[src/rtl/tcp_stream_encoder.sv]
// Serialises a TCP header, option words and payload onto a 32-bit valid/ready stream,
// accumulating the one's-complement checksum. Macro TCP_ENC_PSEUDO_HDR_EN seeds it with the IPv4 pseudo-header.
module tcp_stream_encoder #(
  parameter int MAX_OPT_WORDS = 10,
  parameter int LEN_W         = 16
) (
  input  logic                       clk,
  input  logic                       reset,
  input  logic                       start,
  input  logic [15:0]                src_port,
  input  logic [15:0]                dest_port,
  input  logic [31:0]                seq_num,
  input  logic [31:0]                ack_num,
  input  logic [5:0]                 flags,
  input  logic [15:0]                window,
  input  logic [15:0]                urg_ptr,
  input  logic [MAX_OPT_WORDS*32-1:0] opt_words,
  input  logic [3:0]                 opt_len,
  input  logic [LEN_W-1:0]           len_in,
  input  logic [31:0]                src_ip,
  input  logic [31:0]                dst_ip,
  input  logic [31:0]                in_data,
  input  logic                       in_valid,
  output logic                       in_ready,
  output logic [31:0]                out_data,
  output logic                       out_valid,
  input  logic                       out_ready,
  output logic                       out_last,
  output logic [3:0]                 out_keep,
  output logic                       busy,
  output logic                       done,
  output logic [15:0]                checksum_out,
  output logic [15:0]                len_out
);

  typedef enum logic [2:0] {S_IDLE, S_HDR, S_OPT, S_DATA, S_DONE} state_e;

  state_e state_q, state_d;

  logic [15:0]      src_port_q, dest_port_q, window_q, urg_ptr_q;
  logic [31:0]      seq_q, ack_q;
  logic [5:0]       flags_q;
  logic [3:0]       n_q;
  logic [LEN_W-1:0] len_q;
  logic [31:0]      opt_q [MAX_OPT_WORDS];

  logic [3:0]       cnt_q, cnt_d;
  logic [LEN_W-1:0] left_q, left_d;
  logic [31:0]      acc_q, acc_d;
  logic [31:0]      out_data_q, out_data_d;
  logic             out_valid_q, out_valid_d;
  logic             out_last_q, out_last_d;
  logic [3:0]       out_keep_q, out_keep_d;
  logic [15:0]      cks_q, cks_d;
  logic [15:0]      len_out_q, len_out_d;

  logic        take, load, last_hs;
  logic [3:0]  n_in;
  logic [15:0] seg_len_in;
  logic [31:0] seed;
  logic [31:0] hdr_word;
  logic [16:0] fold1;
  logic [15:0] fold2;

  logic        emit, emit_last;
  logic [31:0] emit_word;
  logic [3:0]  emit_keep;

  function automatic logic [15:0] seg_len(input logic [3:0] n, input logic [LEN_W-1:0] len);
    return 16'(32'd20 + 32'(n) * 32'd4 + 32'(len));
  endfunction

  // End-around-carry add of both halves; a second carry cannot occur.
  function automatic logic [31:0] csum_add(input logic [31:0] acc, input logic [31:0] w);
    logic [33:0] s;
    s = 34'(acc) + 34'(w[31:16]) + 34'(w[15:0]);
    return s[31:0] + 32'(s[33:32]);
  endfunction

  assign take       = (state_q == S_IDLE) && start;
  assign load       = !out_valid_q || out_ready;
  assign last_hs    = out_valid_q && out_ready && out_last_q;
  assign n_in       = (opt_len > 4'(MAX_OPT_WORDS)) ? 4'(MAX_OPT_WORDS) : opt_len;
  assign seg_len_in = seg_len(n_in, len_in);
  assign fold1      = 17'(acc_q[31:16]) + 17'(acc_q[15:0]);
  assign fold2      = fold1[15:0] + 16'(fold1[16]);

`ifdef TCP_ENC_PSEUDO_HDR_EN
  assign seed = 32'(src_ip[31:16]) + 32'(src_ip[15:0]) + 32'(dst_ip[31:16]) +
                32'(dst_ip[15:0]) + 32'h0000_0006 + 32'(seg_len_in);
`else
  logic unused_ip;
  assign unused_ip = ^{src_ip, dst_ip, seg_len_in};
  assign seed      = '0;
`endif

  // NOTE: segment fields and option storage have no reset; nothing reads them before a start loads them.
  always_ff @(posedge clk) begin
    if (take) begin
      src_port_q  <= src_port;
      dest_port_q <= dest_port;
      seq_q       <= seq_num;
      ack_q       <= ack_num;
      flags_q     <= flags;
      window_q    <= window;
      urg_ptr_q   <= urg_ptr;
      n_q         <= n_in;
      len_q       <= len_in;
      for (int k = 0; k < MAX_OPT_WORDS; k++) opt_q[k] <= opt_words[32*k +: 32];
    end
  end

  always_ff @(posedge clk or negedge reset) begin
    if (!reset) state_q <= S_IDLE;
    else        state_q <= state_d;
  end

  always_comb begin
    state_d = state_q;
    case (state_q)
      S_IDLE: if (start) state_d = S_HDR;
      S_HDR: begin
        if (last_hs) state_d = S_DONE;
        else if (load && cnt_q == 4'd4) begin
          if (n_q != 4'd0)             state_d = S_OPT;
          else if (len_q != '0)        state_d = S_DATA;
        end
      end
      S_OPT: begin
        if (last_hs) state_d = S_DONE;
        else if (load && cnt_q == n_q - 4'd1 && len_q != '0) state_d = S_DATA;
      end
      S_DATA:  if (last_hs) state_d = S_DONE;
      S_DONE:  state_d = S_IDLE;
      default: state_d = S_IDLE;
    endcase
  end

  always_comb begin
    case (cnt_q)
      4'd0:    hdr_word = {src_port_q, dest_port_q};
      4'd1:    hdr_word = seq_q;
      4'd2:    hdr_word = ack_q;
      4'd3:    hdr_word = {4'd5 + n_q, 6'd0, flags_q, window_q};
      default: hdr_word = {16'd0, urg_ptr_q};
    endcase
  end

  // NOTE: every variable gets a default at the top so no path leaves one unassigned (no latch).
  always_comb begin
    emit      = 1'b0;
    emit_last = 1'b0;
    emit_word = '0;
    emit_keep = 4'hF;
    case (state_q)
      S_HDR: if (cnt_q < 4'd5) begin
        emit      = 1'b1;
        emit_word = hdr_word;
        emit_last = (cnt_q == 4'd4) && (n_q == 4'd0) && (len_q == '0);
      end
      S_OPT: if (cnt_q < n_q) begin
        emit      = 1'b1;
        emit_word = opt_q[cnt_q];
        emit_last = (cnt_q == n_q - 4'd1) && (len_q == '0);
      end
      S_DATA: if (in_valid && left_q != '0) begin
        emit      = 1'b1;
        emit_last = (left_q <= LEN_W'(4));
        if (left_q < LEN_W'(4)) begin
          case (left_q[1:0])
            2'd1:    emit_keep = 4'b1000;
            2'd2:    emit_keep = 4'b1100;
            default: emit_keep = 4'b1110;
          endcase
        end
        emit_word = in_data & {{8{emit_keep[3]}}, {8{emit_keep[2]}},
                               {8{emit_keep[1]}}, {8{emit_keep[0]}}};
      end
      default: ;
    endcase
  end

  always_comb begin
    cnt_d       = cnt_q;
    left_d      = left_q;
    acc_d       = acc_q;
    out_data_d  = out_data_q;
    out_valid_d = out_valid_q;
    out_last_d  = out_last_q;
    out_keep_d  = out_keep_q;
    cks_d       = cks_q;
    len_out_d   = len_out_q;
    if (take) begin
      cnt_d  = '0;
      left_d = len_in;
      acc_d  = seed;
    end
    if (load) begin
      out_valid_d = emit;
      if (emit) begin
        out_data_d = emit_word;
        out_last_d = emit_last;
        out_keep_d = emit_keep;
        acc_d      = csum_add(acc_q, emit_word);
        case (state_q)
          S_HDR:   cnt_d  = (cnt_q == 4'd4 && n_q != 4'd0) ? 4'd0 : cnt_q + 4'd1;
          S_OPT:   cnt_d  = cnt_q + 4'd1;
          default: left_d = (left_q < LEN_W'(4)) ? '0 : left_q - LEN_W'(4);
        endcase
      end
    end
    if (last_hs) begin
      cks_d     = ~fold2;
      len_out_d = seg_len(n_q, len_q);
    end
  end

  // NOTE: sequential state uses non-blocking assignments so every flop samples pre-edge values.
  always_ff @(posedge clk or negedge reset) begin
    if (!reset) begin
      cnt_q       <= '0;
      left_q      <= '0;
      acc_q       <= '0;
      out_data_q  <= '0;
      out_valid_q <= 1'b0;
      out_last_q  <= 1'b0;
      out_keep_q  <= '0;
      cks_q       <= '0;
      len_out_q   <= '0;
    end else begin
      cnt_q       <= cnt_d;
      left_q      <= left_d;
      acc_q       <= acc_d;
      out_data_q  <= out_data_d;
      out_valid_q <= out_valid_d;
      out_last_q  <= out_last_d;
      out_keep_q  <= out_keep_d;
      cks_q       <= cks_d;
      len_out_q   <= len_out_d;
    end
  end

  assign in_ready     = (state_q == S_DATA) && (left_q != '0) && load;
  assign out_data     = out_data_q;
  assign out_valid    = out_valid_q;
  assign out_last     = out_last_q;
  assign out_keep     = out_keep_q;
  assign busy         = (state_q != S_IDLE);
  assign done         = (state_q == S_DONE);
  assign checksum_out = cks_q;
  assign len_out      = len_out_q;

endmodule

[config.mk]
export PLATFORM = asap7
export DESIGN_NAME = tcp_stream_encoder
export DESIGN_NICKNAME = d
export VERILOG_FILES = /design/src/rtl/tcp_stream_encoder.sv
export SDC_FILE = /design/constraint.sdc
export NUM_CORES = 1
export LEC_CHECK = 0
export ABC_CLOCK_PERIOD_IN_PS = 772
export BUFFER_PORTS_ARGS = -buffer_cell BUFx3_ASAP7_75t_R
export CAP_MARGIN = 40
export CORE_MARGIN = 1.2
export CORE_UTILIZATION = 57
export CORNER = BC
export DETAILED_ROUTE_END_ITERATION = 7
export GPL_TIMING_DRIVEN = 0
export PLACE_DENSITY_LB_ADDON = 0.1
export SYNTH_ARGS = -nofsm -noshare
export SYNTH_HDL_FRONTEND = slang
export SYNTH_SLANG_ARGS = --single-unit
[constraint.sdc]
# times in ps, capacitances in fF
create_clock -name clk -period 772 [get_ports clk]
set_input_delay 38.6 -clock clk [delete_from_list [all_inputs] [get_ports clk]]
set_output_delay 38.6 -clock clk [all_outputs]
set_load 2 [all_outputs]
==> results.json, run 1 <==
{
  "final_cell_area_um2": 627,
  "diodes": 0,
  "initial_core_util_pct": 58.1,
  "grt_pass1_wl_um": 22600,
  "grt_max_degree": 53,
  "synth_most_common_cell": "AO21x1",
  "dr.pass1.iters": 8,
  "finalHoldViolCount": 7,
  "core_area_um2": 767,
  "critPathLaunch": "cnt_q[2]",
  "syn_avg_cell_area_um2": 0.132,
  "fin_skew_ps": 13.7,
  "endpoint_kind": "flip-flop",
  "crit_path_max_fanout": 10,
  "drc": 0,
  "ys_seq_area_share_pct": 41.7,
  "vias": 46400,
  "wl_m4_um": 3120,
  "cellLeakagePower_uw": 0.379,
  "yosysWarnings": 7,
  "dieHeight_um": 30.4,
  "clock-root-buffer": "BUFx8",
  "path_buf_inv": 4,
  "synth_common_cells": "602 x AO21x1, 474 x DFFHQNx1, 372 x NOR2x1",
  "syn_to_final_growth_pct": 40.7,
  "r2r-start": "cnt_q[2]",
  "path_cells": "BUFx2 -> NAND2x1 -> OR3x1 -> BUFx2 -> BUFx2 -> OA211x2 -> AOI211x1 -> AO221x1 -> FAx1 -> INVx1 -> FAx1 -> MAJx2 -> OA21x2 -> XNOR2x2 -> OR3x1 -> NOR3x1 -> AND3x1 -> AND4x2 -> AND4x1 -> OR3x1",
  "post_cts.repair.setup_buffers": 0,
  "maxSlewHeadroom_pct": 60.4,
  "worst_path_largest_cell_delay_ps": 74,
  "globalRouteOverflowTotal": 0,
  "syn_area_um2": 445,
  "clock_sinks": 599,
  "max_freq_mhz": 1520,
  "violations": "negative hold slack",
  "initialDrtViolationCount": 1279,
  "status": "complete, but fails checks",
  "whs_ps": -1.61,
  "num-fill-cells": 3140,
  "placed_area_um2": 510,
  "async_flop_share_pct": 20.9,
  "drt_wl_total_um": 18100,
  "setup_viol": 0,
  "clkTransAtPathRegs_ps": 17,
  "insertion_delay_ps": 88,
  "critPathSlowestCell": "FAx1",
  "grt_pass1_vias": 37500,
  "track_usage_pct": 19.9,
  "cts.path.max_buffers": 3,
  "arrival_ps": 725,
  "htree_levels": 1,
  "via_per_inst": 7.97,
  "ir_worst_vdd_uv": 5620,
  "period_needed_ps": 659,
  "ys.flop_type": "DFFHQNx1",
  "syn_inst": 3380,
  "detailedPlace.worstSlack_ps": 133,
  "fin_setup_tns_ps": 0,
  "fin_crit_sh_pct": 85.3,
  "ant_nets": 0,
  "m2_length_um": 4640,
  "drive_above_1_share_pct": 51.6,
  "gp_congestion": 0.648,
  "ctsResizeCount": 0,
  "ios": 648,
  "min_from": "opt_words[124]",
  "ys_top_cells_by_area": "DFFHQNx1 31%, AO21x1 12%, DFFASRHQNx1 11%",
  "synth-seq-cells": 599,
  "wl_per_cell_um": 3.10,
  "fin_ws_ps": 113,
  "cts_tree": "built",
  "drv_cap": 0,
  "slew_viol_final": 0,
  "cp_top_family": "simple AND/OR/NAND/NOR gates",
  "total_power_uw": 9120,
  "holdBufCountCts": 882,
  "start_kind": "flip-flop",
  "numCtsBuffers": 31,
  "holdCritPathClass": "in2reg",
  "nets": 6137,
  "die_area_um2": 921,
  "die_width_um": 30.4,
  "portBuffers": 582,
  "cp.required_ps": 838,
  "worstMarginPinSlew_ps": 127,
  "wl_m3_um": 8720,
  "power_density_nw_per_um2": 14600,
  "rsz0062_at_grt": "false",
  "rows": 102,
  "worst-setup-path-type": "reg2reg",
  "synth_top_cell_by_area": "DFFHQNx1",
  "synth_top_area_share_pct": 31.0,
  "ys_types": 48,
  "place_hpwl_um": 11500
}
## flip-flops by register name, summed over array words and instances (netlist names), 6 cells and up
signal / cells
len_q: 16
window_q: 16
urg_ptr_q: 16
checksum_out: 16
left_q: 16
out_data: 32
dest_port_q: 16
src_port_q: 16
seq_q: 32
acc_q: 32
flags_q: 6
len_out: 16
ack_q: 32
opt_q: 320
## per-stage QoR
| stage | std cells | utilization (%) | hold WS, ps |
|---|---|---|---|
| after floorplan | 3504 | - | 21.7 |
| after global placement | 4342 | 66.4 | 37.4 |
| after detailed placement | 4344 | 66.5 | 37.3 |
| after CTS | 5283 | 76.6 | -31.4 |
| after global routing | 5819 | 81.7 | -2.04 |
| final | 5819 | 81.7 | -1.61 |
## where the power goes
| group | internal (uW) | switching (uW) | leakage [uW] | total [uW] |
|---|---|---|---|---|
| registers | 2190 | 465 | 0.0882 | 2660 |
| logic | 2800 | 2750 | 0.277 | 5550 |
| clock network | 464 | 449 | 0.0130 | 912 |
| total | 5450 | 3670 | 0.379 | 9120 |
## cells by family after synthesis
family	synth area share [%]
XOR/XNOR	3.42
flip-flops	41.7
other	0.00982
adder cells (fa/ha/maj)	1.58
AND/OR/NAND/NOR	20.4
buffers and inverters	7.00
AO/OA/AOI/OAI	25.9
## final cells by class
| cell class | instances | area (um2) | area share, % |
|---|---|---|---|
| Buffer | 257 | 18.9 | 3.02 |
| Multi-Input combinational cell | 2243 | 229 | 36.5 |
| Timing Repair Buffer | 2002 | 155 | 24.7 |
| Sequential cell | 599 | 186 | 29.6 |
| Tie cell | 125 | 5.47 | 0.872 |
| Clock buffer | 45 | 12.3 | 1.96 |
| Inverter | 280 | 12.2 | 1.95 |
| Tap cell | 256 | 7.46 | 1.19 |
| Clock inverter | 12 | 1.28 | 0.205 |
## worst reg2reg max path: stages (launching register included)
cell and delay (ps):
DFFASRHQNx1 47, BUFx2 29, NAND2x1 40, OR3x1 36, BUFx2 37, BUFx2 34
OA211x2 27, AOI211x1 7, AO221x1 38, FAx1 76, INVx1 24, FAx1 27
MAJx2 30, OA21x2 22, XNOR2x2 21, OR3x1 26, NOR3x1 16, AND3x1 32
AND4x2 36, AND4x1 24, OR3x1 13
## final timing paths
check                                    to  slack [ps]  cells after the start
max                               acc_q[14]         113                     20
min                            opt_q[3][28]          -2                      5
max reg2reg                       acc_q[14]         113                     20
min reg2reg                     out_keep[3]          38                      1
max in group asynchronous         left_q[6]         689                      7
min in group asynchronous  checksum_out[15]          10                      6
## layout by cell type (no fill, tap or decap), types with 16 or more instances in the layout
| master | synthesis | final |
|---|---|---|
| DFFASRHQNx1 | 125 | 125 |
| OA22x2 | 16 | 16 |
| AO21x1 | 602 | 602 |
| XNOR2x2 | 63 | 63 |
| AND3x1 | 173 | 173 |
| OR3x1 | 81 | 81 |
| NOR2x1 | 372 | 372 |
| TIEHIx1 | 1 | 125 |
| OA211x2 | 145 | 145 |
| BUFx3 | 7 | 589 |
| OA21x2 | 91 | 91 |
| BUFx16f | 0 | 30 |
| DFFHQNx1 | 474 | 474 |
| AND2x2 | 54 | 54 |
| FAx1 | 23 | 23 |
| AO33x2 | 16 | 16 |
| INVx1 | 280 | 280 |
| OAI22x1 | 34 | 34 |
| OAI21x1 | 59 | 59 |
| OR4x1 | 16 | 16 |
| OR2x2 | 76 | 76 |
| XOR2x2 | 32 | 32 |
| BUFx2 | 248 | 1670 |
| MAJx2 | 18 | 18 |
| AO221x1 | 42 | 42 |
| NAND2x1 | 206 | 206 |
## layer usage
| metal | up-vias | track usage (%) | share of wire (%) |
|---|---|---|---|
| M7 | - | 0.0841 | 0.11 |
| M6 | 12 | 0.0200 | 0.19 |
| M5 | 49 | 7.85 | 8.5 |
| M4 | 1129 | 7.75 | 17 |
| M3 | 5623 | 41.6 | 48 |
| M2 | 23900 | 40.2 | 26 |
| M1 | 15700 | - | - |
No activity file was read; power rests on OpenSTA's default activity.
==> run 2, diff against run 1 <==
--- a/config.mk
+++ b/config.mk
@@ -5,11 +5,11 @@
 export SDC_FILE = /design/constraint.sdc
 export NUM_CORES = 1
 export LEC_CHECK = 0
-export ABC_CLOCK_PERIOD_IN_PS = 772
+export ABC_CLOCK_PERIOD_IN_PS = 780
 export BUFFER_PORTS_ARGS = -buffer_cell BUFx3_ASAP7_75t_R
 export CAP_MARGIN = 40
 export CORE_MARGIN = 1.2
-export CORE_UTILIZATION = 57
+export CORE_UTILIZATION = 61
 export CORNER = BC
 export DETAILED_ROUTE_END_ITERATION = 7
 export GPL_TIMING_DRIVEN = 0
==> constraint.sdc (replaced) <==
# times in ps, capacitances in fF
create_clock -name clk -period 780 [get_ports clk]
set_input_delay 39 -clock clk [delete_from_list [all_inputs] [get_ports clk]]
set_output_delay 39 -clock clk [all_outputs]
set_load 2 [all_outputs]
==> run 2 against run 1 <==
  * The flow still finishes with violations (negative hold slack)
  * Clock skew grew 0.41 ps
  * Maximum frequency down 2.7%
  * Die area decreased by 6.1%
  * Wire length is 3.6% higher
  * Via count increased by 2.3%
  * Sequential share of layout area is 0.21 points higher
  * Sequential power barely moved
  * Final area decreased by 0.72%
  * Critical path depth unchanged
  * Largest power group unchanged
==> results.json, run 2 (same netlist as run 1, synthesis figures left out) <==
{
  "comb_power_share_pct": 60.5,
  "min_path_cells": 5,
  "internal-power_uw": 5420,
  "min_from": "opt_words[176]",
  "setup_viol": 0,
  "cts_tree": "built",
  "whs_endpoint": "opt_q[5][16]",
  "drc": 0,
  "slew_viol_final": 0,
  "die_area_um2": 866,
  "via_per_inst": 8.26,
  "wl_m4_um": 3440,
  "insertion_delay_ps": 88,
  "grt_pass1_vias": 38100,
  "seq_power_share_pct": 29.0,
  "num-fill-cells": 2390,
  "place_hpwl_um": 11200,
  "violations": "negative hold slack",
  "drive_above_1_share_pct": 51.0,
  "period_needed_ps": 677,
  "r2r-start": "cnt_q[2]",
  "seqCellArea_um2": 186,
  "worst_path_largest_cell_delay_ps": 74,
  "dr.pass1.iters": 8,
  "worstMarginPinSlew_ps": 134,
  "rsz0062_at_grt": "false",
  "final_cell_area_um2": 622,
  "holdCritPathClass": "in2reg",
  "critPathSlowestCell": "FAx1",
  "m2_length_um": 4430,
  "dieHeight_um": 29.4,
  "vias": 47400,
  "regMostFlops": "opt_q",
  "initialDrtViolationCount": 1465,
  "endpoint_kind": "flip-flop",
  "swShare_pct": 40.6,
  "ant_nets": 0,
  "placed_area_um2": 510,
  "p_sw_uw": 3700,
  "fin_util_pct": 86.4,
  "path_cells": "BUFx2 -> NAND2x1 -> OR3x1 -> BUFx2 -> BUFx2 -> OA211x2 -> AOI211x1 -> AO221x1 -> FAx1 -> INVx1 -> FAx1 -> MAJx2 -> OA21x2 -> XNOR2x2 -> OR3x1 -> NOR3x1 -> AND3x1 -> AND4x2 -> AND4x1 -> OR3x1",
  "largest_register_ff_count": 320,
  "drv_cap": 0,
  "path_buf_inv": 4,
  "cp_top_family": "simple AND/OR/NAND/NOR gates",
  "drt_wl_total_um": 18700,
  "maxSlewHeadroom_pct": 58.0,
  "ios": 648,
  "track_usage_pct": 21.5,
  "clkTransAtPathRegs_ps": 22,
  "diodes": 0,
  "status": "complete, but fails checks",
  "max_freq_mhz": 1480,
  "fin_crit_sh_pct": 86.7,
  "worst-setup-path-type": "reg2reg",
  "r2r_end": "acc_q[14]",
  "final_cell_mix": "1,599 x BUFx2, 602 x AO21x1, 589 x BUFx3, 474 x DFFHQNx1, 372 x NOR2x1",
  "crit_path_max_fanout": 10,
  "die_width_um": 29.4,
  "initial_core_util_pct": 61.8,
  "wl_per_cell_um": 3.26,
  "gp_congestion": 0.640,
  "cp.depth": 20,
  "multi_input_area_um2": 229,
  "cellLeakagePower_uw": 0.376,
  "holdBufCountCts": 881,
  "numCtsBuffers": 30,
  "cts.path.max_buffers": 3,
  "ctsResizeCount": 0,
  "portBuffers": 582,
  "power_density_nw_per_um2": 14700,
  "whs_ps": -2.26,
  "fin_setup_tns_ps": 0,
  "post-place-cells": 4336,
  "clock-root-buffer": "BUFx8",
  "arrival_ps": 741,
  "syn_to_final_growth_pct": 39.7,
  "power.share.clock_pct": 10.4,
  "grt_max_degree": 53,
  "wl_m3_um": 8970,
  "grt_pass1_wl_um": 22800,
  "cp.required_ps": 845,
  "start_kind": "flip-flop",
  "globalRouteOverflowTotal": 0,
  "fin_skew_ps": 14.1,
  "final_common_cell": "BUFx2",
  "htree_levels": 1,
  "nets": 6068,
  "rr_worst_depth": 20,
  "clock_sinks": 599,
  "post_cts.repair.setup_buffers": 0,
  "rows": 99,
  "reg2reg_slack_ps": 103,
  "ir_worst_vdd_uv": 6910,
  "finalHoldViolCount": 14,
  "core_area_um2": 720,
  "final_cells": 5742
}
-- run 2: changes by cell type in the layout (fill, tap and decap cells not counted) --
cell	previous run	this run
BUFx5	1	0
BUFx24	3	5
INVx8	1	0
INVx3	7	3
BUFx4f	5	4
INVx1	280	281
BUFx12	3	5
CKINVDCx6p67	1	0
INVx4	2	3
INVx6	0	4
BUFx2	1670	1599
-- run 2: layer usage --
| metal | vias to the layer above | track usage [%] | part of all wire [%] |
|---|---|---|---|
| M1 | 15600 | - | - |
| M2 | 23700 | 42.6 | 24 |
| M3 | 6595 | 44.9 | 48 |
| M4 | 1515 | 8.20 | 18 |
| M5 | 61 | 9.93 | 9.7 |
| M6 | 8 | 0 | 0.23 |
| M7 | - | 0 | 0.080 |
-- run 2: layout make-up --
class,instances,share of cell area [%]
Buffer,257,3.04
Clock buffer,44,2.12
Clock inverter,12,0.176
Timing Repair Buffer,1934,24.1
Multi-Input combinational cell,2243,36.7
Inverter,280,1.97
Tap cell,248,1.16
Tie cell,125,0.879
Sequential cell,599,29.8
-- run 2: how the worst max path moves through the flow --
stage                  start         to
CTS                 cnt_q[2]  acc_q[14]
global placement    cnt_q[2]  acc_q[14]
detailed placement  cnt_q[2]  acc_q[14]
global route        cnt_q[2]  acc_q[18]
finish              cnt_q[2]  acc_q[14]
floorplan           cnt_q[2]  acc_q[14]
-- run 2: per-stage QoR --
stage | power [uW] | setup slack [ps]
floorplan | 6470 | 214
global placement | 7230 | 146
detailed placement | 7270 | 142
CTS | 8610 | 140
global route | 9210 | 106
finish | 9130 | 103
-- run 2: power by group through the flow --
| stage | Combinational [uW] | Clock, uW | Sequential, uW |
|---|---|---|---|
| finish | 5520 | 951 | 2650 |
| global route | 5590 | 958 | 2660 |
| CTS | 5090 | 921 | 2590 |
| detailed placement | 4640 | 0 | 2630 |
| global placement | 4600 | 0 | 2630 |
| floorplan | 3890 | 0 | 2580 |
-- run 2: tightest hold or removal path, stage by stage --
cell    delay [ps]
BUFx2           11
BUFx3           11
BUFx2           12
AND3x1          11
AO21x1          12
==> run 3, diff against run 2 <==
--- a/config.mk
+++ b/config.mk
@@ -14,6 +14,7 @@
 export DETAILED_ROUTE_END_ITERATION = 7
 export GPL_TIMING_DRIVEN = 0
 export PLACE_DENSITY_LB_ADDON = 0.1
+export SETUP_SLACK_MARGIN = 20.0
 export SYNTH_ARGS = -nofsm -noshare
 export SYNTH_HDL_FRONTEND = slang
 export SYNTH_SLANG_ARGS = --single-unit
==> constraint.sdc (replaced) <==
# times in ps, capacitances in fF
create_clock -name clk -period 780 [get_ports clk]
set_input_delay 78 -clock clk [delete_from_list [all_inputs] [get_ports clk]]
set_output_delay 78 -clock clk [all_outputs]
set_load 2 [all_outputs]
==> run 3 against run 2 <==
  * The flow now finishes without violations
  * Register-to-register slack better by 13 ps
  * Core utilization shrank 14 points
  * Maximum frequency rose by 1.9%
  * Critical path depth unchanged
  * Final cell count down 23%
  * Via count decreased by 24%
  * Worst setup slack gained 13 ps
  * Combinational power fell by 14%
  * Wire length decreased by 26%
  * Sequential share of layout area rose by 5.6 points
  * Die area unchanged
  * Critical endpoint unchanged
  * Largest cell class unchanged
==> results.json, run 3 (same netlist as run 1, synthesis figures left out) <==
{
  "status": "completed",
  "rows": 99,
  "arrival_ps": 728,
  "fin_crit_sh_pct": 85.1,
  "nets": 4719,
  "diodes": 0,
  "globalRouteOverflowTotal": 0,
  "die_area_um2": 866,
  "drt_wl_total_um": 13900,
  "cts.path.max_buffers": 3,
  "wl_m3_um": 6520,
  "cts_tree": "built",
  "initial_core_util_pct": 61.8,
  "place_hpwl_um": 11200,
  "rsz0062_at_grt": "false",
  "vias": 36300,
  "clock_sinks": 599,
  "worst-setup-path-type": "reg2reg",
  "endpoint_kind": "flip-flop",
  "final_cell_mix": "602 x AO21x1, 589 x BUFx3, 474 x DFFHQNx1, 372 x NOR2x1, 281 x INVx1",
  "numCtsBuffers": 30,
  "initialDrtViolationCount": 1007,
  "die_width_um": 29.4,
  "wl_per_cell_um": 3.16,
  "wl_m4_um": 2390,
  "fin_skew_ps": 11.1,
  "track_usage_pct": 18.4,
  "slew_viol_final": 0,
  "power_density_nw_per_um2": 15700,
  "reg2reg_slack_ps": 116,
  "drive_above_1_share_pct": 35.1,
  "fin_setup_tns_ps": 0,
  "final_common_cell": "AO21x1",
  "maxSlewHeadroom_pct": 61.5,
  "num-fill-cells": 3921,
  "drc": 0,
  "dieHeight_um": 29.4,
  "fin_ws_ps": 116,
  "ant_nets": 0,
  "syn_to_final_growth_pct": 17.6,
  "gp_congestion": 0.640,
  "grt_pass1_vias": 31500,
  "cp.required_ps": 844,
  "crit_path_max_fanout": 10,
  "period_needed_ps": 664,
  "seqCellArea_um2": 186,
  "drv_cap": 0,
  "largest_register_ff_count": 320,
  "start_kind": "flip-flop",
  "grt_pass1_wl_um": 19400,
  "ir_worst_vdd_uv": 7610,
  "holdCritPathClass": "in2reg",
  "core_area_um2": 720,
  "finalHoldViolCount": 0,
  "detailedPlace.worstSlack_ps": 142,
  "post_cts.repair.setup_buffers": 0,
  "htree_levels": 1,
  "insertion_delay_ps": 85,
  "setup_viol": 0,
  "regMostFlops": "opt_q",
  "dr.pass1.iters": 4,
  "worstMarginPinSlew_ps": 123,
  "ios": 648,
  "grt_max_degree": 53,
  "m2_length_um": 4150,
  "via_per_inst": 8.26,
  "portBuffers": 582,
  "total_power_uw": 8250,
  "max_freq_mhz": 1510,
  "cellLeakagePower_uw": 0.317,
  "clock-root-buffer": "BUFx8",
  "multi_input_area_um2": 229,
  "clkTransAtPathRegs_ps": 26
}
## run 3: worst max-delay path: stages, from the launching register on
cell and delay (ps):
DFFASRHQNx1 50, BUFx2 30, NAND2x1 38, OR3x1 32, BUFx2 36, BUFx2 31, OA211x2 25, AOI211x1 7
AO221x1 38, FAx1 74, INVx1 24, FAx1 28, MAJx2 30, OA21x2 22, XNOR2x2 21, OR3x1 26
NOR3x1 16, AND3x1 32, AND4x2 36, AND4x1 23, OR3x1 13
## run 3: worst paths after layout
path                                   from                to  depth (start not counted)
setup / recovery                   cnt_q[2]         acc_q[14]                         20
hold reg to reg            checksum_out[15]  checksum_out[15]                          1
max in group asynchronous             reset        len_out[9]                          3
min in group asynchronous             reset  checksum_out[15]                          2
hold / removal                opt_words[69]       opt_q[2][5]                          2
setup reg to reg                   cnt_q[2]         acc_q[14]                         20
## run 3: timing repair
action / CTS / global route
hold buffers: 0 / 1
resized for setup: 0 / 0
endpoints found under the hold margin: 0 / 3
endpoints found under the setup margin: 0 / 0
## run 3: final cells by class
| cell class | instances | area share (%) |
|---|---|---|
| sequential | 599 | 35.4 |
| timing repair buffer | 585 | 9.85 |
| clock inverter | 12 | 0.209 |
| tap | 248 | 1.38 |
| tie | 125 | 1.04 |
| inverter | 280 | 2.34 |
| clock buffer | 44 | 2.51 |
| multi-input combinational | 2243 | 43.6 |
| buffer | 257 | 3.61 |
## run 3: routing by layer
metal	GRT usage [%]	vias to the layer above	share of wire, %
M6	0	0	0.029
M2	39.9	19300	30
M5	6.26	8	6.1
M1	-	12900	-
M3	37.3	3495	47
M4	7.00	572	17
M7	0	-	0
## run 3: metrics by stage
stage	hold slack (ps)	std cells	instance area, um2	util (%)
6_report	3.71	4393	524	72.8
4_1_cts	0.951	4392	524	72.7
3_3_place_gp	38.6	4334	509	70.7
2_1_floorplan	36.0	3504	451	-
5_1_grt	1.00	4393	524	72.8
3_5_place_dp	38.0	4336	510	70.8
## run 3: report_power, final
| part | internal (uW) | total, uW | switching, uW |
|---|---|---|---|
| sequential | 2170 | 2590 | 424 |
| combinational | 2310 | 4720 | 2410 |
| clock | 497 | 929 | 433 |
